### config.mk
export PLATFORM = asap7
export DESIGN_NAME = fifo_wr_ctrl_flat
export DESIGN_NICKNAME = d
export VERILOG_FILES = /design/src/rtl/fifo_pkg.sv /design/src/rtl/fifo_wr_ctrl_if.sv /design/src/rtl/fifo_gray2bin.sv /design/src/rtl/fifo_wr_ctrl.sv /design/src/flat_wrapper.sv
export SDC_FILE = /design/constraint.sdc
export NUM_CORES = 1
export LEC_CHECK = 0
export ABC_AREA = 1
export BUFFER_PORTS_ARGS = -buffer_cell BUFx2_ASAP7_75t_R
export CAP_MARGIN = 20
export CORE_MARGIN = 1.5
export CORE_UTILIZATION = 40
export CORNER = WC
export DETAILED_ROUTE_END_ITERATION = 12
export SKIP_CTS_REPAIR_TIMING = 1
export SLEW_MARGIN = 20
export SYNTH_ARGS = -nofsm -noshare
export SYNTH_HDL_FRONTEND = slang
export SYNTH_HIERARCHICAL = 1
export SYNTH_MINIMUM_KEEP_SIZE = 0
export SYNTH_SLANG_ARGS = --single-unit
### constraint.sdc
# times in ps, capacitances in fF
create_clock -name clk -period 565 [get_ports clk]
set_input_delay 56.5 -clock clk [delete_from_list [all_inputs] [get_ports clk]]
set_output_delay 56.5 -clock clk [all_outputs]
set_load 2 [all_outputs]
### src/rtl/fifo_pkg.sv
// Shared async-FIFO helpers: address width, almost-full default and the
// binary/Gray conversions used by both the write and read controllers.
package fifo_pkg;

  // RAM address width for a power-of-two depth.
  function automatic int calc_addr_width(input int depth);
    return $clog2(depth);
  endfunction

  // Default almost-full threshold: two entries short of full.
  function automatic int af_default(input int depth);
    return depth - 2;
  endfunction

  // Binary to reflected Gray code; callers zero-extend and truncate.
  function automatic logic [31:0] bin2gray(input logic [31:0] bin);
    return bin ^ (bin >> 1);
  endfunction

  // Gray to binary via prefix XOR from the MSB downwards.
  function automatic logic [31:0] gray2bin(input logic [31:0] gray);
    logic [31:0] bin;
    bin = gray;
    for (int s = 1; s < 32; s = s * 2) begin
      bin = bin ^ (bin >> s);
    end
    return bin;
  endfunction

endpackage

### src/rtl/fifo_wr_ctrl_if.sv
// Write-side bundle between the producer/FIFO top and the write controller.
// Handshake: winc is a request that is held only for the cycle it is meant;
// wen in the same cycle is the acknowledge (winc & ~wfull), and the RAM write
// plus pointer advance both happen on the edge that closes that cycle. A
// request seen while wfull is high is dropped and recorded in woverflow.
interface fifo_wr_ctrl_if #(
  parameter int ADDR_WIDTH = 3
);
  logic                  winc;
  logic                  wclr_ovf;
  logic [ADDR_WIDTH:0]   rq2_rptr;
  logic                  wen;
  logic [ADDR_WIDTH-1:0] waddr;
  logic [ADDR_WIDTH:0]   wptr;
  logic                  wfull;
  logic                  walmost_full;
  logic [ADDR_WIDTH:0]   wlevel;
  logic                  woverflow;

  modport master (
    output winc, wclr_ovf, rq2_rptr,
    input  wen, waddr, wptr, wfull, walmost_full, wlevel, woverflow
  );

  modport slave (
    input  winc, wclr_ovf, rq2_rptr,
    output wen, waddr, wptr, wfull, walmost_full, wlevel, woverflow
  );
endinterface

### src/rtl/fifo_gray2bin.sv
// Combinational Gray-to-binary converter: each binary bit is the XOR of all
// Gray bits at and above it.
module fifo_gray2bin #(
  parameter int W = 4
) (
  input  logic [W-1:0] gray_i,
  output logic [W-1:0] bin_o
);

  // Prefix XOR per bit, written without a self-referencing chain.
  for (genvar i = 0; i < W; i++) begin : g_bit
    assign bin_o[i] = ^gray_i[W-1:i];
  end

endmodule

### src/rtl/fifo_wr_ctrl.sv
// Write-domain pointer and flag controller of the async FIFO. Keeps the
// binary write count, drives the RAM write port, publishes a registered Gray
// pointer for the read-domain synchroniser and derives full, almost-full,
// level and sticky overflow from the synchronised read pointer.
module fifo_wr_ctrl
  import fifo_pkg::*;
#(
  parameter int FIFO_DEPTH = 8,
  parameter int ADDR_WIDTH = calc_addr_width(FIFO_DEPTH),
  parameter int AF_THRESH  = af_default(FIFO_DEPTH)
) (
  input  logic           clk,
  input  logic           rst,
  fifo_wr_ctrl_if.slave  bus
);

  localparam int PW = ADDR_WIDTH + 1;
  localparam logic [ADDR_WIDTH:0] AF_T = PW'(AF_THRESH);

  logic [ADDR_WIDTH:0]   wbin_q, wbin_d;
  logic [ADDR_WIDTH:0]   wgray_q, wgray_d;
  logic [ADDR_WIDTH-1:0] waddr_q, waddr_d;
  logic                  wfull_q, wfull_d;
  logic                  waf_q, waf_d;
  logic [ADDR_WIDTH:0]   wlevel_q, wlevel_d;
  logic                  wovf_q, wovf_d;
  logic [ADDR_WIDTH:0]   rbin;
  logic [ADDR_WIDTH:0]   full_match;
  logic                  accept;

  fifo_gray2bin #(.W(PW)) u_rptr_g2b (
    .gray_i (bus.rq2_rptr),
    .bin_o  (rbin)
  );

  // Writes are accepted only against the registered full flag, so a slot
  // freed this cycle cannot be reused until the next one.
  assign accept = bus.winc & ~wfull_q;

  // Full when the next write pointer equals the read pointer with the top two
  // Gray bits inverted (same address, one lap ahead).
  assign full_match = {~bus.rq2_rptr[ADDR_WIDTH:ADDR_WIDTH-1],
                       bus.rq2_rptr[ADDR_WIDTH-2:0]};

  // Next-state for pointers, flags and the sticky overflow bit.
  always_comb begin
    wbin_d   = wbin_q + {{ADDR_WIDTH{1'b0}}, accept};
    wgray_d  = PW'(bin2gray(32'(wbin_d)));
    waddr_d  = wbin_d[ADDR_WIDTH-1:0];
    wfull_d  = (wgray_d == full_match);
    wlevel_d = wbin_d - rbin;
    waf_d    = (wlevel_d >= AF_T);
    wovf_d   = wovf_q;
    if (bus.winc && wfull_q) begin
      wovf_d = 1'b1;
    end else if (bus.wclr_ovf) begin
      wovf_d = 1'b0;
    end
  end

  // State and registered outputs, cleared asynchronously.
  always_ff @(posedge clk or posedge rst) begin
    if (rst) begin
      wbin_q   <= '0;
      wgray_q  <= '0;
      waddr_q  <= '0;
      wfull_q  <= 1'b0;
      waf_q    <= 1'b0;
      wlevel_q <= '0;
      wovf_q   <= 1'b0;
    end else begin
      wbin_q   <= wbin_d;
      wgray_q  <= wgray_d;
      waddr_q  <= waddr_d;
      wfull_q  <= wfull_d;
      waf_q    <= waf_d;
      wlevel_q <= wlevel_d;
      wovf_q   <= wovf_d;
    end
  end

  assign bus.wen          = accept;
  assign bus.waddr        = waddr_q;
  assign bus.wptr         = wgray_q;
  assign bus.wfull        = wfull_q;
  assign bus.walmost_full = waf_q;
  assign bus.wlevel       = wlevel_q;
  assign bus.woverflow    = wovf_q;

endmodule

### src/flat_wrapper.sv
// flat-port wrapper written by rule: the top's interface ports become plain ports
module fifo_wr_ctrl_flat import fifo_pkg::*;
#(
  parameter int FIFO_DEPTH = 8,
  parameter int ADDR_WIDTH = calc_addr_width(FIFO_DEPTH),
  parameter int AF_THRESH  = af_default(FIFO_DEPTH)
)
  (clk, rst, bus_winc, bus_wclr_ovf, bus_rq2_rptr, bus_wen, bus_waddr, bus_wptr, bus_wfull, bus_walmost_full, bus_wlevel, bus_woverflow);
  fifo_wr_ctrl_if #(.ADDR_WIDTH(ADDR_WIDTH)) bus_i ();
  input  logic clk;
  input  logic rst;
  input wire logic [$bits(bus_i.winc)-1:0] bus_winc;
  input wire logic [$bits(bus_i.wclr_ovf)-1:0] bus_wclr_ovf;
  input wire logic [$bits(bus_i.rq2_rptr)-1:0] bus_rq2_rptr;
  output wire logic [$bits(bus_i.wen)-1:0] bus_wen;
  output wire logic [$bits(bus_i.waddr)-1:0] bus_waddr;
  output wire logic [$bits(bus_i.wptr)-1:0] bus_wptr;
  output wire logic [$bits(bus_i.wfull)-1:0] bus_wfull;
  output wire logic [$bits(bus_i.walmost_full)-1:0] bus_walmost_full;
  output wire logic [$bits(bus_i.wlevel)-1:0] bus_wlevel;
  output wire logic [$bits(bus_i.woverflow)-1:0] bus_woverflow;
  assign bus_i.winc = bus_winc;
  assign bus_i.wclr_ovf = bus_wclr_ovf;
  assign bus_i.rq2_rptr = bus_rq2_rptr;
  assign bus_wen = bus_i.wen;
  assign bus_waddr = bus_i.waddr;
  assign bus_wptr = bus_i.wptr;
  assign bus_wfull = bus_i.wfull;
  assign bus_walmost_full = bus_i.walmost_full;
  assign bus_wlevel = bus_i.wlevel;
  assign bus_woverflow = bus_i.woverflow;
  fifo_wr_ctrl #(.FIFO_DEPTH(FIFO_DEPTH), .ADDR_WIDTH(ADDR_WIDTH), .AF_THRESH(AF_THRESH)) u_core (.clk(clk), .rst(rst), .bus(bus_i));
endmodule
### asap7_excerpts/config.mk
# Excerpt of asap7/config.mk
# The design's config.mk overrides what is set with ?=.
export DONT_USE_CELLS          = *x1p*_ASAP7* *xp*_ASAP7*
export DONT_USE_CELLS          += SDF* ICG*
export IO_PLACER_H             ?= M4
export IO_PLACER_V             ?= M5
export PLACE_DENSITY ?= 0.60
export MIN_ROUTING_LAYER       ?= M2
export MIN_CLK_ROUTING_LAYER   ?= M4
export MAX_ROUTING_LAYER       ?= M7
### asap7_excerpts/tech.lef
# Excerpt of asap7/lef/asap7_tech_1x_201209.lef
LAYER M1
  TYPE ROUTING ;
  DIRECTION VERTICAL ;
  PITCH 0.036 ;
  WIDTH 0.018 ;
END M1
LAYER M2
  TYPE ROUTING ;
  DIRECTION HORIZONTAL ;
  WIDTH 0.018 ;
  PITCH 0.045 0.036 ;
END M2
LAYER M3
  TYPE ROUTING ;
  DIRECTION VERTICAL ;
  PITCH 0.036 ;
  WIDTH 0.018 ;
END M3
LAYER M4
  TYPE ROUTING ;
  DIRECTION HORIZONTAL ;
  PITCH 0.048 ;
  WIDTH 0.024 ;
END M4
LAYER M5
  TYPE ROUTING ;
  DIRECTION VERTICAL ;
  PITCH 0.048 ;
  WIDTH 0.024 ;
END M5
LAYER M6
  TYPE ROUTING ;
  DIRECTION HORIZONTAL ;
  PITCH 0.064 ;
  WIDTH 0.032 ;
END M6
LAYER M7
  TYPE ROUTING ;
  DIRECTION VERTICAL ;
  PITCH 0.064 ;
  WIDTH 0.032 ;
  TYPE ROUTING ;
  DIRECTION VERTICAL ;
END M7
# Excerpt of asap7/lef/asap7sc7p5t_28_R_1x_220121a.lef
SITE asap7sc7p5t
  CLASS CORE ;
  SIZE 0.054 BY 0.270 ;
END asap7sc7p5t
### asap7_excerpts/setRC.tcl
# Excerpt of asap7/setRC.tcl
# Resistance in kohm and capacitance in fF, per um of wire. Final timing uses extracted values instead.
set_layer_rc -layer M2 -resistance 4.62311E-02 -capacitance 1.84542E-01
set_layer_rc -layer M3 -resistance 3.63251E-02 -capacitance 1.53955E-01
set_layer_rc -layer M4 -resistance 2.03083E-02 -capacitance 1.89434E-01
set_layer_rc -layer M5 -resistance 1.93005E-02 -capacitance 1.71593E-01
set_layer_rc -layer M6 -resistance 1.18619E-02 -capacitance 1.76146E-01
set_layer_rc -layer M7 -resistance 1.25311E-02 -capacitance 1.47030E-01
set_wire_rc -signal -resistance 3.23151E-02 -capacitance 1.73323E-01
set_wire_rc -clock -resistance 5.13971E-02 -capacitance 1.44549E-01
### asap7_excerpts/cells.lib
/* Excerpt of the cell library that the flow read, with its values unchanged. It holds, for a
   selection of cell families, the type with the most total area after synthesis of run 1. Some
   cells of the worst setup path after synthesis of run 1 are included. Some of that path's arcs
   have their delay table, with only the index points near the path's slews and loads. Of an arc's
   conditions, only those that set its delay on the path are kept. Further tables are examples, with
   their first few index points only. All files have the units and conditions of the first. Other
   cells, attributes and tables are omitted. */
/* asap7/lib/NLDM/asap7sc7p5t_AO_RVT_SS_nldm_211120.lib.gz */
library (asap7sc7p5t_AO_RVT_SS_nldm_211120) {
  delay_model : table_lookup;
  capacitive_load_unit (1,ff);
  leakage_power_unit : "1pW";
  time_unit : "1ps";
  voltage_unit : "1V";
  input_threshold_pct_fall : 50;
  input_threshold_pct_rise : 50;
  nom_temperature : 100;
  nom_voltage : 0.63;
  output_threshold_pct_fall : 50;
  output_threshold_pct_rise : 50;
  slew_lower_threshold_pct_fall : 10;
  slew_lower_threshold_pct_rise : 10;
  slew_upper_threshold_pct_fall : 90;
  slew_upper_threshold_pct_rise : 90;
  operating_conditions (PVT_0P63V_100C) {
    process : 1;
    temperature : 100;
    voltage : 0.63;
  }
  cell (AOI21x1_ASAP7_75t_R) {
    area : 0.11664;
    leakage_power () {
      value : 1808.77;
    }
    pin (Y) {
      direction : output;
      function : "(!A1 * !B) + (!A2 * !B)";
    }
    pin (A1) {
      direction : input;
      capacitance : 1.02945;
      rise_capacitance : 1.02081;
      fall_capacitance : 1.02945;
    }
    pin (A2) {
      direction : input;
      capacitance : 0.885352;
      rise_capacitance : 0.885352;
      fall_capacitance : 0.883103;
    }
    pin (B) {
      direction : input;
      capacitance : 1.06635;
      rise_capacitance : 1.06635;
      fall_capacitance : 1.06424;
    }
  }
}
/* asap7/lib/NLDM/asap7sc7p5t_INVBUF_RVT_SS_nldm_220122.lib.gz */
library (asap7sc7p5t_INVBUF_RVT_SS_nldm_211120) {
  lu_table_template (delay_template_7x7_x1) {
    variable_1 : input_net_transition;
    variable_2 : total_output_net_capacitance;
  }
  cell (INVx1_ASAP7_75t_R) {
    area : 0.04374;
    leakage_power () {
      value : 707.158;
    }
    pin (Y) {
      direction : output;
      function : "!A";
      timing () {
        related_pin : "A";
        timing_sense : negative_unate;
        timing_type : combinational;
        cell_rise (delay_template_7x7_x1) {
          index_1 ("20, 40, 80");
          index_2 ("1.44, 2.88");
          values ( \
            "20.0288, 29.3156", \
            "26.8262, 36.9058", \
            "36.0015, 49.924" \
          );
        }
      }
    }
    pin (A) {
      direction : input;
      capacitance : 0.578766;
      rise_capacitance : 0.578766;
      fall_capacitance : 0.578112;
    }
  }
}
/* asap7/lib/NLDM/asap7sc7p5t_OA_RVT_SS_nldm_211120.lib.gz */
library (asap7sc7p5t_OA_RVT_SS_nldm_211120) {
  lu_table_template (delay_template_7x7_x1) {
    variable_1 : input_net_transition;
    variable_2 : total_output_net_capacitance;
  }
  cell (OAI21x1_ASAP7_75t_R) {
    area : 0.11664;
    leakage_power () {
      value : 1909.21;
    }
    pin (Y) {
      direction : output;
      function : "(!A1 * !A2) + (!B)";
      timing () {
        related_pin : "A2";
        timing_sense : negative_unate;
        timing_type : combinational;
        cell_fall (delay_template_7x7_x1) {
          index_1 ("40, 80");
          index_2 ("1.44, 2.88");
          values ( \
            "22.7291, 29.7873", \
            "29.6402, 38.1555" \
          );
        }
      }
    }
    pin (A1) {
      direction : input;
      capacitance : 1.02824;
      rise_capacitance : 1.02824;
      fall_capacitance : 1.01848;
    }
    pin (A2) {
      direction : input;
      capacitance : 0.874367;
      rise_capacitance : 0.874367;
      fall_capacitance : 0.872499;
    }
    pin (B) {
      direction : input;
      capacitance : 1.16756;
      rise_capacitance : 1.16664;
      fall_capacitance : 1.16756;
    }
  }
}
/* asap7/lib/NLDM/asap7sc7p5t_SEQ_RVT_SS_nldm_220123.lib */
library (asap7sc7p5t_SEQ_RVT_SS_nldm_220123) {
  lu_table_template (delay_template_7x7) {
    variable_1 : input_net_transition;
    variable_2 : total_output_net_capacitance;
  }
  power_lut_template (passive_power_template_7x1) {
    variable_1 : input_transition_time;
  }
  cell (DFFASRHQNx1_ASAP7_75t_R) {
    area : 0.37908;
    leakage_power () {
      value : 4004.39;
    }
    pin (QN) {
      direction : output;
      function : "IQN";
      timing () {
        related_pin : "CLK";
        timing_sense : non_unate;
        timing_type : rising_edge;
        cell_fall (delay_template_7x7) {
          index_1 ("5, 10");
          index_2 ("2.88, 5.76");
          values ( \
            "103.894, 124.444", \
            "105.75, 126.286" \
          );
        }
      }
    }
    pin (CLK) {
      direction : input;
      capacitance : 0.433982;
      rise_capacitance : 0.433982;
      fall_capacitance : 0.433396;
      internal_power () {
        when : "(!D * !RESETN * !SETN * !QN)";
        rise_power (passive_power_template_7x1) {
          index_1 ("5, 10, 20");
          values ( \
            "0.212268, 0.210696, 0.208206" \
          );
        }
      }
    }
    pin (D) {
      direction : input;
      capacitance : 0.527811;
      rise_capacitance : 0.527811;
      fall_capacitance : 0.521693;
    }
    pin (RESETN) {
      direction : input;
      capacitance : 0.704025;
      rise_capacitance : 0.704025;
      fall_capacitance : 0.701066;
    }
    pin (SETN) {
      direction : input;
      capacitance : 1.02641;
      rise_capacitance : 1.02641;
      fall_capacitance : 1.0259;
    }
    ff (IQN,IQNN) {
      clear : "!SETN";
      clocked_on : "CLK";
      next_state : "!D";
      preset : "!RESETN";
    }
  }
}
/* asap7/lib/NLDM/asap7sc7p5t_SIMPLE_RVT_SS_nldm_211120.lib.gz */
library (asap7sc7p5t_SIMPLE_RVT_SS_nldm_211120) {
  lu_table_template (delay_template_7x7_x1) {
    variable_1 : input_net_transition;
    variable_2 : total_output_net_capacitance;
  }
  cell (FAx1_ASAP7_75t_R) {
    area : 0.20412;
    pin (CON) {
      direction : output;
      function : "(!A * !B) + (!A * !CI) + (!B * !CI)";
      timing () {
        related_pin : "CI";
        timing_sense : negative_unate;
        timing_type : combinational;
        when : "(A * !B)";
        cell_fall (delay_template_7x7_x1) {
          index_1 ("40, 80");
          index_2 ("0.72, 1.44");
          values ( \
            "31.6799, 38.2585", \
            "41.8858, 50.4605" \
          );
        }
      }
    }
    pin (SN) {
      direction : output;
      function : "(A * B * !CI) + (A * !B * CI) + (!A * B * CI) + (!A * !B * !CI)";
    }
    pin (A) {
      direction : input;
      capacitance : 1.68142;
      rise_capacitance : 1.68142;
      fall_capacitance : 1.67812;
    }
    pin (B) {
      direction : input;
      capacitance : 1.83977;
      rise_capacitance : 1.83875;
      fall_capacitance : 1.83977;
    }
    pin (CI) {
      direction : input;
      capacitance : 1.3961;
      rise_capacitance : 1.3915;
      fall_capacitance : 1.3961;
    }
  }
  cell (NAND2x2_ASAP7_75t_R) {
    area : 0.1458;
    pin (Y) {
      direction : output;
      function : "(!A) + (!B)";
      timing () {
        related_pin : "A";
        timing_sense : negative_unate;
        timing_type : combinational;
        cell_rise (delay_template_7x7_x1) {
          index_1 ("20, 40, 80");
          index_2 ("5.76, 11.52, 23.04");
          values ( \
            "34.3372, 53.0471, 89.985", \
            "42.0363, 60.6491, 97.5008", \
            "56.1302, 75.4847, 112.696" \
          );
        }
      }
    }
    pin (A) {
      direction : input;
      capacitance : 1.79122;
      rise_capacitance : 1.79122;
      fall_capacitance : 1.73033;
    }
    pin (B) {
      direction : input;
      capacitance : 1.91095;
      rise_capacitance : 1.91095;
      fall_capacitance : 1.90864;
    }
  }
  cell (XOR2x2_ASAP7_75t_R) {
    area : 0.16038;
    leakage_power () {
      value : 3291.53;
    }
    pin (Y) {
      direction : output;
      function : "(A * !B) + (!A * B)";
      timing () {
        related_pin : "A";
        timing_sense : positive_unate;
        timing_type : combinational;
        when : "!B";
        cell_fall (delay_template_7x7_x1) {
          index_1 ("40, 80");
          index_2 ("1.44, 2.88, 5.76");
          values ( \
            "50.4115, 55.9178, 64.9187", \
            "61.8452, 67.5368, 76.4102" \
          );
        }
      }
    }
    pin (A) {
      direction : input;
      capacitance : 0.847255;
      rise_capacitance : 0.783507;
      fall_capacitance : 0.847255;
    }
    pin (B) {
      direction : input;
      capacitance : 0.901156;
      rise_capacitance : 0.901156;
      fall_capacitance : 0.893152;
    }
  }
}
; The excerpt's cells in the synthesized netlist of run 1
[synth_cells_by_type]
columns = lib_cell, n, total_area_um2
row1 = DFFASRHQNx1, 14, 5.307
row2 = INVx1, 24, 1.050
row3 = OAI21x1, 9, 1.050
row4 = AOI21x1, 8, 0.933
row5 = XOR2x2, 5, 0.802
row6 = FAx1, 2, 0.408
row7 = NAND2x2, 2, 0.292
row8 = types not in the excerpt (20), 40, 5.074
row9 = all cells, 104, 14.915

; Slew, load and delay along the worst setup path after synthesis of run 1
; No wires, ideal clock.
[synth_launch]
kind = flip-flop to flip-flop
launch_clk_at_ps = 0.0
[synth_arcs]
columns = lib_cell, pins, edges, input_transition_ps, load_fF, arc_delay_ps, t_out_ps
row1 = DFFASRHQNx1, CLK to QN, rise to fall, 0.0, 3.24, 104.6, 104.6
row2 = NAND2x2, A to Y, fall to rise, 63.5, 7.03, 54.5, 159.1
row3 = OAI21x1, A2 to Y, rise to fall, 69.1, 2.35, 32.9, 192.0
row4 = INVx1, A to Y, fall to rise, 38.3, 1.88, 29.3, 221.3
row5 = NOR2x1, B to Y, rise to fall, 36.4, 2.36, 29.7, 251.0
row6 = FAx1, B to CON, fall to rise, 43.1, 1.39, 51.2, 302.2
row7 = FAx1, CI to CON, rise to fall, 74.2, 0.85, 41.9, 344.1
row8 = XOR2x2, A to Y, fall to fall, 48.5, 1.37, 52.6, 396.6
row9 = XOR2x1, B to Y, fall to fall, 18.9, 2.28, 43.6, 440.2
row10 = OAI21x1, B to Y, fall to rise, 31.1, 0.53, 14.5, 454.7
[synth_path_end]
arrival_ps = 454.7
t_required_ps = 525.5
setup_slack_ps = 70.8

==> results of run 1 <==
==> worst min path at each step <==
stage	to	from	cells past startpoint	slack [ps]
floorplan	u_core/bus.woverflow	bus_winc	1	68
global placement	u_core/bus.woverflow	bus_wclr_ovf	3	97
detailed placement	u_core/bus.woverflow	bus_wclr_ovf	3	100
CTS	u_core/bus.woverflow	bus_wclr_ovf	3	23
global route	u_core/bus.woverflow	bus_wclr_ovf	3	22
finish	u_core/bus.woverflow	bus_wclr_ovf	3	24
==> cell usage after synthesis, drive strengths merged <==
master	count	area, um^2
TIEHI	1	0.0437
NAND2	10	0.991
OAI21	9	1.05
BUF	5	0.919
DFFASRHQN	14	5.31
AOI21	8	0.933
INV	29	1.47
AND2	3	0.350
NOR2	8	0.700
NOR3	2	0.452
AO21	1	0.0875
FA	2	0.408
AO22	1	0.131
NAND3	3	0.744
XOR2	8	1.33
==> area by class of cell <==
class / instances / area (um^2)
Clock buffer: 4 / 0.394
Fill cell: 204 / 17.9
Inverter: 29 / 1.47
Multi-Input combinational cell: 55 / 7.17
Sequential cell: 14 / 5.31
Tap cell: 44 / 1.28
Tie cell: 14 / 0.612
Timing Repair Buffer: 24 / 1.75
==> routing by layer <==
layer	vias to the layer above	track usage (%)	part of all wire, %
M5	0	2.23	6.5
M4	16	1.17	6.0
M3	27	7.90	51
M7	-	0	0
M6	0	0	0
M2	470	7.07	35
M1	349	-	-
==> power groups by stage <==
stage / registers (W) / logic (W) / clock network [W]
3_5_place_dp: 0.0000511 / 0.0000981 / 0
4_1_cts: 0.0000504 / 0.0000983 / 0.0000167
3_3_place_gp: 0.0000511 / 0.0000973 / 0
6_report: 0.0000502 / 0.0000967 / 0.0000165
5_1_grt: 0.0000511 / 0.000102 / 0.0000177
2_1_floorplan: 0.0000439 / 0.0000953 / 0
==> state kept, by name, summed over array words and instances (netlist names) <==
signal / flops
u_core/bus.wlevel: 4
u_core/bus.wptr: 3
u_core/bus.waddr: 2
u_core/wbin_q: 2
u_core/bus.walmost_full: 1
u_core/bus.wfull: 1
u_core/bus.woverflow: 1
==> kinds of logic (layout without fill, tap and decap cells) <==
logic type,after synthesis,in the layout,synth area share [%]
XOR/XNOR,8,8,8.90
AND/OR/NAND/NOR,26,26,21.7
other,1,14,0.293
buffers and inverters,34,57,16.0
adder cells (fa/ha/maj),2,2,2.74
flip-flops,14,14,35.6
AO/OA/AOI/OAI,19,19,14.8
==> stage by stage <==
stage	std cells	cell area, um^2	setup slack [ps]	hold WS (ps)	power (W)
after floorplan	117	15.5	70.8	67.9	0.000139
after global placement	180	17.6	52.4	96.8	0.000148
after CTS	184	18.0	43.6	22.9	0.000165
after detailed placement	180	17.6	48.7	99.8	0.000149
after global routing	184	18.0	27.1	21.7	0.000171
final	184	18.0	44.9	23.9	0.000163
==> worst register-to-register path, stage by stage, from the launching register on <==
cell and delay (ps):
DFFASRHQNx1 121, NAND2x2 57, OAI21x1 35, INVx1 34, NOR2x1 32, FAx1 54, FAx1 43, XOR2x2 53
XOR2x1 44, OAI21x1 15
==> results.md, run 1 <==
- Status: complete, no violations
- Max_cap viols: 0
- Worst Max-Slew Pin Slew: 187 ps
- Crit path launch: u_core/bus.wfull
- Pin count of the biggest net entering global routing: 15
- Max-slew violation count: 0
- Via count: 862
- Avg Vias per Cell: 4.68
- Max incr delay on CP: 121 ps
- Reg power frac: 30.7%
- Gate power share: 59.2%
- Post-DP HPWL: 200 um
- CTS Buffer Depth: 2
- Internal Pwr Total: 0.0000880 W
- Setup TNS: 0 ps
- Nature of the critical path endpoint: flip-flop
- Clk sink count: 14
- Wire per inst: 1.26 um
- Clock insertion delay at the later pin of the skew report: 63 ps
- Total congestion overflow: 0
- Reg2Reg Depth: 9
- Routed Antenna Nets: 0
- Final min period: 520 ps
- Placement Rows: 22
- Clock transition at path regs: 41 ps
- RSZ-0062 raised after global routing: no
- Psw: 0.0000753 W
- Die height: 9.11 um
- M2 WL: 82 um
- Share of layout cells above drive strength 1: 32.9%
- TritonCTS clock tree: done
- WL M4: 14 um
- Port buffer count: 22
- Final Wtd Congestion: 0.499
- Unique masters post-synth: 27
- Worst reg2reg endpoint: u_core/bus.walmost_full
- Switching Share: 46.1%
- Most common cell after layout, fill and taps aside: BUFx2
- Pre-antenna DRT Iters: 2
- WL M3: 119 um
- Power Density: 9090 nW/um^2
- Sequential area share after synthesis: 35.6%
- Crit-path max FO: 6
- Initial Util: 41.5%
- R2r startpoint: u_core/bus.wfull
- Hold Violations, Final: 0
- Worst-path cell chain: NAND2x2 -> OAI21x1 -> INVx1 -> NOR2x1 -> FAx1 -> FAx1 -> XOR2x2 -> XOR2x1 -> OAI21x1
- Commonest non-fill, non-tap cells in the layout: BUFx2, INVx1, DFFASRHQNx1, TIEHIx1, OAI21x1
- Yosys warns: 34
- Total number of cells along the worst setup path: 9
- Die area: 82.9 um^2
- CTS H-tree depth: 1
- Clk pwr share: 10.1%
- CP endpoint: u_core/bus.walmost_full
- Layout Skew: 4.82 ps
- HP Class: in2reg
- DR iter-0 viols: 1
- CTS Buf Count: 3
- R2r setup slk: 45 ps
- Final Core Density: 50.1%
- Aggregate global-route resource usage: 3.76%
- DR DRC count: 0
- Worst Path Buf+Inv: 1
- Final setup fails: 0
- Kind of cell adding the most delay to the critical path: flip-flops
- Peak supply drop: 0.00242 V
- Crit path kind: reg2reg
- Max-slew headroom: 41.6%
- Leak: 144 nW
- Drt total wl: 232 um
- Crit-path slowest cell: DFFASRHQNx1
- Fmax: 1920 MHz
- Worst EP required: 595 ps
- Syn Std Cell Area: 14.9 um^2
- Avg Cell Area, Syn: 0.143 um^2
- First-pass GRT wire length: 380 um
- N_diodes: 0
- Final Cycle Share: 92.1%
- Cells after Synth: 104
- CORE AREA: 35.9 um^2
- Area Overhead vs Synth: 20.6%
- Vias in the first global route: 863
- Nets: 151
- Startpoint type of the worst setup path: flip-flop
- Number of synthesized register bits: 14
- Die extent in x: 9.11 um
- Crit path DAT: 550 ps
- I/O pin count: 23
- Root Buffer Master: BUFx2
Note: power is estimated with default switching activity, not from simulation.
==> run 2: changes to the inputs <==
--- a/config.mk
+++ b/config.mk
@@ -6,7 +6,7 @@
 export NUM_CORES = 1
 export LEC_CHECK = 0
 export ABC_AREA = 1
-export BUFFER_PORTS_ARGS = -buffer_cell BUFx2_ASAP7_75t_R
+export BUFFER_PORTS_ARGS = -buffer_cell BUFx4_ASAP7_75t_R
 export CAP_MARGIN = 20
 export CORE_MARGIN = 1.5
 export CORE_UTILIZATION = 40
==> results.md, run 2 (same netlist as run 1, synthesis figures left out) <==
- Final Cycle Share: 92.3% (+0.25 points)
- Max-slew violation count: 0 (unchanged)
- Setup WS post-layout: 43.5 ps (-1.40 ps)
- Share of layout cells above drive strength 1: 32.9% (unchanged)
- Placement Rows: 22 (unchanged)
- Worst Max-Slew Pin Slew: 185 ps (-2.19 ps)
- DR iter-0 viols: 28 (+27)
- Commonest non-fill, non-tap cells in the layout: INVx1, BUFx4, DFFASRHQNx1, TIEHIx1, OAI21x1
- Die height: 9.11 um (unchanged)
- Worst-path cell chain: NAND2x2 -> OAI21x1 -> INVx1 -> NOR2x1 -> FAx1 -> FAx1 -> XOR2x2 -> XOR2x1 -> OAI21x1
- Most common cell after layout, fill and taps aside: INVx1
- Drt total wl: 236 um (+1.7%)
- Wire per inst: 1.28 um (+1.7%)
- Setup TNS: 0 ps (unchanged)
- Leak: 162 nW (+12%)
- Via count: 880 (+2.1%)
- Final setup fails: 0 (unchanged)
- Max incr delay on CP: 120 ps (about the same)
- Nets: 151 (unchanged)
- R2r startpoint: u_core/bus.wfull
- Layout Skew: 4.56 ps (-0.259 ps)
- Worst EP required: 595 ps (about the same)
- Crit path kind: reg2reg
- Pre-CTS setup slack: 48.2 ps (-0.498 ps)
- Die area: 82.9 um^2 (unchanged)
- Final min period: 522 ps (+1.40 ps)
- Startpoint type of the worst setup path: flip-flop
- Final Wtd Congestion: 0.488 (-2.2%)
- N_diodes: 0 (unchanged)
- CORE AREA: 35.9 um^2 (unchanged)
- Fmax: 1920 MHz (-0.27%)
- Die extent in x: 9.11 um (unchanged)
- Clock insertion delay at the later pin of the skew report: 62 ps (about the same)
- HP Class: in2reg
- Nature of the critical path endpoint: flip-flop
- Hold Violations, Final: 0 (unchanged)
- Clk sink count: 14 (unchanged)
- Aggregate global-route resource usage: 3.96% (+0.19 points)
- CTS H-tree depth: 1 (unchanged)
- Routed Antenna Nets: 0 (unchanged)
- Post-DP HPWL: 200 um (about the same)
- Avg Vias per Cell: 4.78 (+2.1%)
- Port buffer count: 22 (unchanged)
- Crit-path max FO: 6 (unchanged)
- First-pass GRT wire length: 396 um (+4.2%)
- WHS: 31.9 ps (+7.94 ps)
- Crit path DAT: 552 ps (about the same)
- CTS Buffer Depth: 2 (unchanged)
- Total congestion overflow: 0 (unchanged)
- Vias in the first global route: 872 (+1.0%)
- Area Overhead vs Synth: 24.9%
- Peak supply drop: 0.00247 V (+2.2%)
- Max FFs per register: 4 (unchanged)
- Root Buffer Master: BUFx2
- RSZ-0062 raised after global routing: no
- Status: complete, no violations
- Pin count of the biggest net entering global routing: 15 (unchanged)
- Crit-path slowest cell: DFFASRHQNx1
- DR DRC count: 0 (unchanged)
- Max-slew headroom: 42.3% (+0.68 points)
- TritonCTS clock tree: done
- CTS Buf Count: 3 (unchanged)
- Hold_sp: bus_wclr_ovf
- Final total power: 0.000171 W (+4.5%)
- Pre-antenna DRT Iters: 2 (unchanged)
- Final Core Density: 51.9% (+1.8 points)
- Initial Util: 41.5% (unchanged)
- Power Density: 9170 nW/um^2 (+0.88%)
- Max_cap viols: 0 (unchanged)
- Crit path launch: u_core/bus.wfull
- I/O pin count: 23 (unchanged)
- Clock transition at path regs: 41 ps (about the same)
run 2: cell count changes in the layout (fill, tap and decap cells not counted):
cell,previous run,this run
BUFx4,0,22
BUFx2,27,5
run 2: cell type report:
cell class / instances / area, um^2
Fill cell: 202 / 17.3
Multi-Input combinational cell: 55 / 7.17
Sequential cell: 14 / 5.31
Timing Repair Buffer: 24 / 2.39
Inverter: 29 / 1.47
Tap cell: 44 / 1.28
Tie cell: 14 / 0.612
Clock buffer: 4 / 0.394
run 2: path summary, 6_finish.rpt:
path                                           end  depth (start not counted)  slack (ps)
max in group asynchronous       u_core/bus.wptr[2]                          2         479
min reg2reg                   u_core/bus.woverflow                          2         104
max reg2reg                u_core/bus.walmost_full                          9          43
min                           u_core/bus.woverflow                          3          32
min in group asynchronous      u_core/bus.waddr[0]                          2          43
max                        u_core/bus.walmost_full                          9          43
run 2: layer usage:
layer	GRT usage, %	routed length [um]
M2	7.65	79
M3	8.29	126
M5	2.39	14
M6	0	0
M4	0.969	16
M7	0	0
run 2: stage by stage:
step | instances | instance area (um^2)
after global routing | 184 | 18.6
after CTS | 184 | 18.6
after floorplan | 117 | 15.5
after detailed placement | 180 | 18.2
after global placement | 180 | 18.2
final | 184 | 18.6
run 2: power by group:
| part | switching [W] | internal [W] |
|---|---|---|
| clock network | 0.00000755 | 0.00000889 |
| logic | 0.0000562 | 0.0000472 |
| registers | 0.0000116 | 0.0000392 |
| total | 0.0000754 | 0.0000952 |
run 2: critical path, delay by kind of cell (launching register included):
kind,cells,cell delay (ps)
buf+inv,1,35
fa+ha+maj,2,96
flops,1,120
simple gates,2,90
xor+xnor,2,96
compound gates,2,50
==> run 3: changes to the inputs <==
--- a/config.mk
+++ b/config.mk
@@ -7,12 +7,9 @@
 export LEC_CHECK = 0
 export ABC_AREA = 1
 export BUFFER_PORTS_ARGS = -buffer_cell BUFx4_ASAP7_75t_R
-export CAP_MARGIN = 20
-export CORE_MARGIN = 1.5
 export CORE_UTILIZATION = 40
 export CORNER = WC
 export DETAILED_ROUTE_END_ITERATION = 12
-export SKIP_CTS_REPAIR_TIMING = 1
 export SLEW_MARGIN = 20
 export SYNTH_ARGS = -nofsm -noshare
 export SYNTH_HDL_FRONTEND = slang
==> results.md, run 3 (same netlist as run 1, synthesis figures left out) <==
- Status: complete, no violations
- Crit-path slowest cell: DFFASRHQNx1
- Power Density: 9140 nW/um^2 (-0.31%)
- Placed instance area: 18.2 um^2 (unchanged)
- Clock insertion delay at the later pin of the skew report: 63 ps (about the same)
- Final min period: 524 ps (+2.09 ps)
- Worst EP required: 594 ps (about the same)
- Pre-antenna DRT Iters: 3 (+1)
- Drt total wl: 218 um (-7.6%)
- Die height: 8.11 um (-11%)
- Commonest non-fill, non-tap cells in the layout: INVx1, BUFx4, DFFASRHQNx1, TIEHIx1, OAI21x1
- Share of layout cells above drive strength 1: 32.9% (unchanged)
- Nets: 151 (unchanged)
- Total congestion overflow: 0 (unchanged)
- CTS resizes: 0
- Most common cell after layout, fill and taps aside: INVx1
- Crit-path max FO: 6 (unchanged)
- Port buffer count: 22 (unchanged)
- Peak supply drop: 0.00249 V (+0.83%)
- Worst Max-Slew Pin Slew: 181 ps (-3.60 ps)
- Root Buffer Master: BUFx2
- Via count: 862 (-2.0%)
- R2r setup slk: 41 ps (-2 ps)
- Hold depth: 3 (unchanged)
- # Post-CTS Setup Buffers: 0
- I/O pin count: 23 (unchanged)
- Fmax: 1910 MHz (-0.40%)
- Hold endpoint: u_core/bus.woverflow
- Area Overhead vs Synth: 24.9% (unchanged)
- Avg Vias per Cell: 4.68 (-2.0%)
- Crit path DAT: 553 ps (about the same)
- CTS Buf Count: 3 (unchanged)
- Final Wtd Congestion: 0.470 (-3.8%)
- Placement Rows: 22 (unchanged)
- CORE AREA: 35.9 um^2 (unchanged)
- Hold Violations, Final: 0 (unchanged)
- Kind of cell adding the most delay to the critical path: flip-flops
- Startpoint type of the worst setup path: flip-flop
- Max incr delay on CP: 121 ps (about the same)
- TritonCTS clock tree: done
- Pin count of the biggest net entering global routing: 15 (unchanged)
- CTS H-tree depth: 1 (unchanged)
- Max-slew headroom: 43.5% (+1.1 points)
- Layout Skew: 6.23 ps (+1.67 ps)
- Final setup fails: 0 (unchanged)
- Worst Path Buf+Inv: 1 (unchanged)
- Worst-path cell chain: NAND2x2 -> OAI21x1 -> INVx1 -> NOR2x1 -> FAx1 -> FAx1 -> XOR2x2 -> XOR2x1 -> OAI21x1
- Clock transition at path regs: 42 ps (about the same)
- Max_cap viols: 0 (unchanged)
- Die extent in x: 8.11 um (-11%)
- Placed Instances: 180 (unchanged)
- CTS Buffer Depth: 2 (unchanged)
- DR DRC count: 0 (unchanged)
- Post-DP HPWL: 185 um (-7.4%)
- Worst reg2reg endpoint: u_core/bus.walmost_full
- First-pass GRT wire length: 385 um (-2.8%)
- Final Cycle Share: 92.7% (+0.37 points)
- Vias in the first global route: 898 (+3.0%)
- Routed Antenna Nets: 0 (unchanged)
- R2r startpoint: u_core/bus.wfull
- Setup TNS: 0 ps (unchanged)
- Crit path kind: reg2reg
- Aggregate global-route resource usage: 4.60% (+0.64 points)
- Hold_sp: bus_wclr_ovf
- DR iter-0 viols: 3 (-89%)
- Max-slew violation count: 0 (unchanged)
- Initial Util: 41.5% (unchanged)
- Die area: 65.7 um^2 (-21%)
- Post-CTS Hold Buffers: 0
- Clk sink count: 14 (unchanged)
- Leak: 162 nW (unchanged)
- Nature of the critical path endpoint: flip-flop
- Wire per inst: 1.18 um (-7.6%)
- Design Area, Final: 18.6 um^2 (unchanged)
- Reg2Reg Depth: 9 (unchanged)
- Cell Count, Final, Fillers Out: 184 (unchanged)
- Max FFs per register: 4 (unchanged)
- RSZ-0062 raised after global routing: no
- N_diodes: 0 (unchanged)
- HP Class: in2reg
## run 3: worst max-delay path by stage
stage / startpoint / to / depth (start not counted) / slack (ps)
after detailed placement: u_core/bus.wfull / u_core/bus.walmost_full / 9 / 45
final: u_core/bus.wfull / u_core/bus.walmost_full / 9 / 41
after global routing: u_core/bus.wfull / u_core/bus.walmost_full / 9 / 23
after global placement: u_core/bus.wfull / u_core/bus.walmost_full / 9 / 53
after floorplan: u_core/bus.wfull / u_core/bus.walmost_full / 9 / 71
after CTS: u_core/bus.wfull / u_core/bus.walmost_full / 9 / 39
## run 3: metrics by stage
stage | util, % | setup WS, ps | hold WS [ps] | total power (W)
floorplan | - | 70.8 | 67.9 | 0.000139
global placement | 50.8 | 52.7 | 101 | 0.000155
detailed placement | 50.8 | 45.1 | 104 | 0.000156
CTS | 51.9 | 38.9 | 30.4 | 0.000172
global route | 51.9 | 22.8 | 29.9 | 0.000178
finish | 51.9 | 41.4 | 31.6 | 0.000170
## run 3: report_power, final
group	total (W)	leakage, nW	switching, W	internal, W
logic	0.000104	122	0.0000564	0.0000471
registers	0.0000503	34.0	0.0000111	0.0000392
clock network	0.0000164	6.13	0.00000751	0.00000889
## run 3: worst reg2reg max path: stages, from the launching register on
cell,delay (ps)
DFFASRHQNx1,121
NAND2x2,57
OAI21x1,35
INVx1,34
NOR2x1,32
FAx1,54
FAx1,42
XOR2x2,53
XOR2x1,44
OAI21x1,16
## run 3: per-layer routing
metal,routed length [um],global-route usage [%]
M7,0,0
M6,0,0
M5,17,3.21
M4,7,0.811
M3,108,9.41
M2,85,9.18
## run 3: final cells by class
type / count / area [um^2]
clock buffers: 4 / 0.394
fillers: 200 / 17.3
inverters: 29 / 1.47
multi-input cells: 55 / 7.17
flip-flops and latches: 14 / 5.31
well taps: 44 / 1.28
tie cells: 14 / 0.612
repair buffers: 24 / 2.39
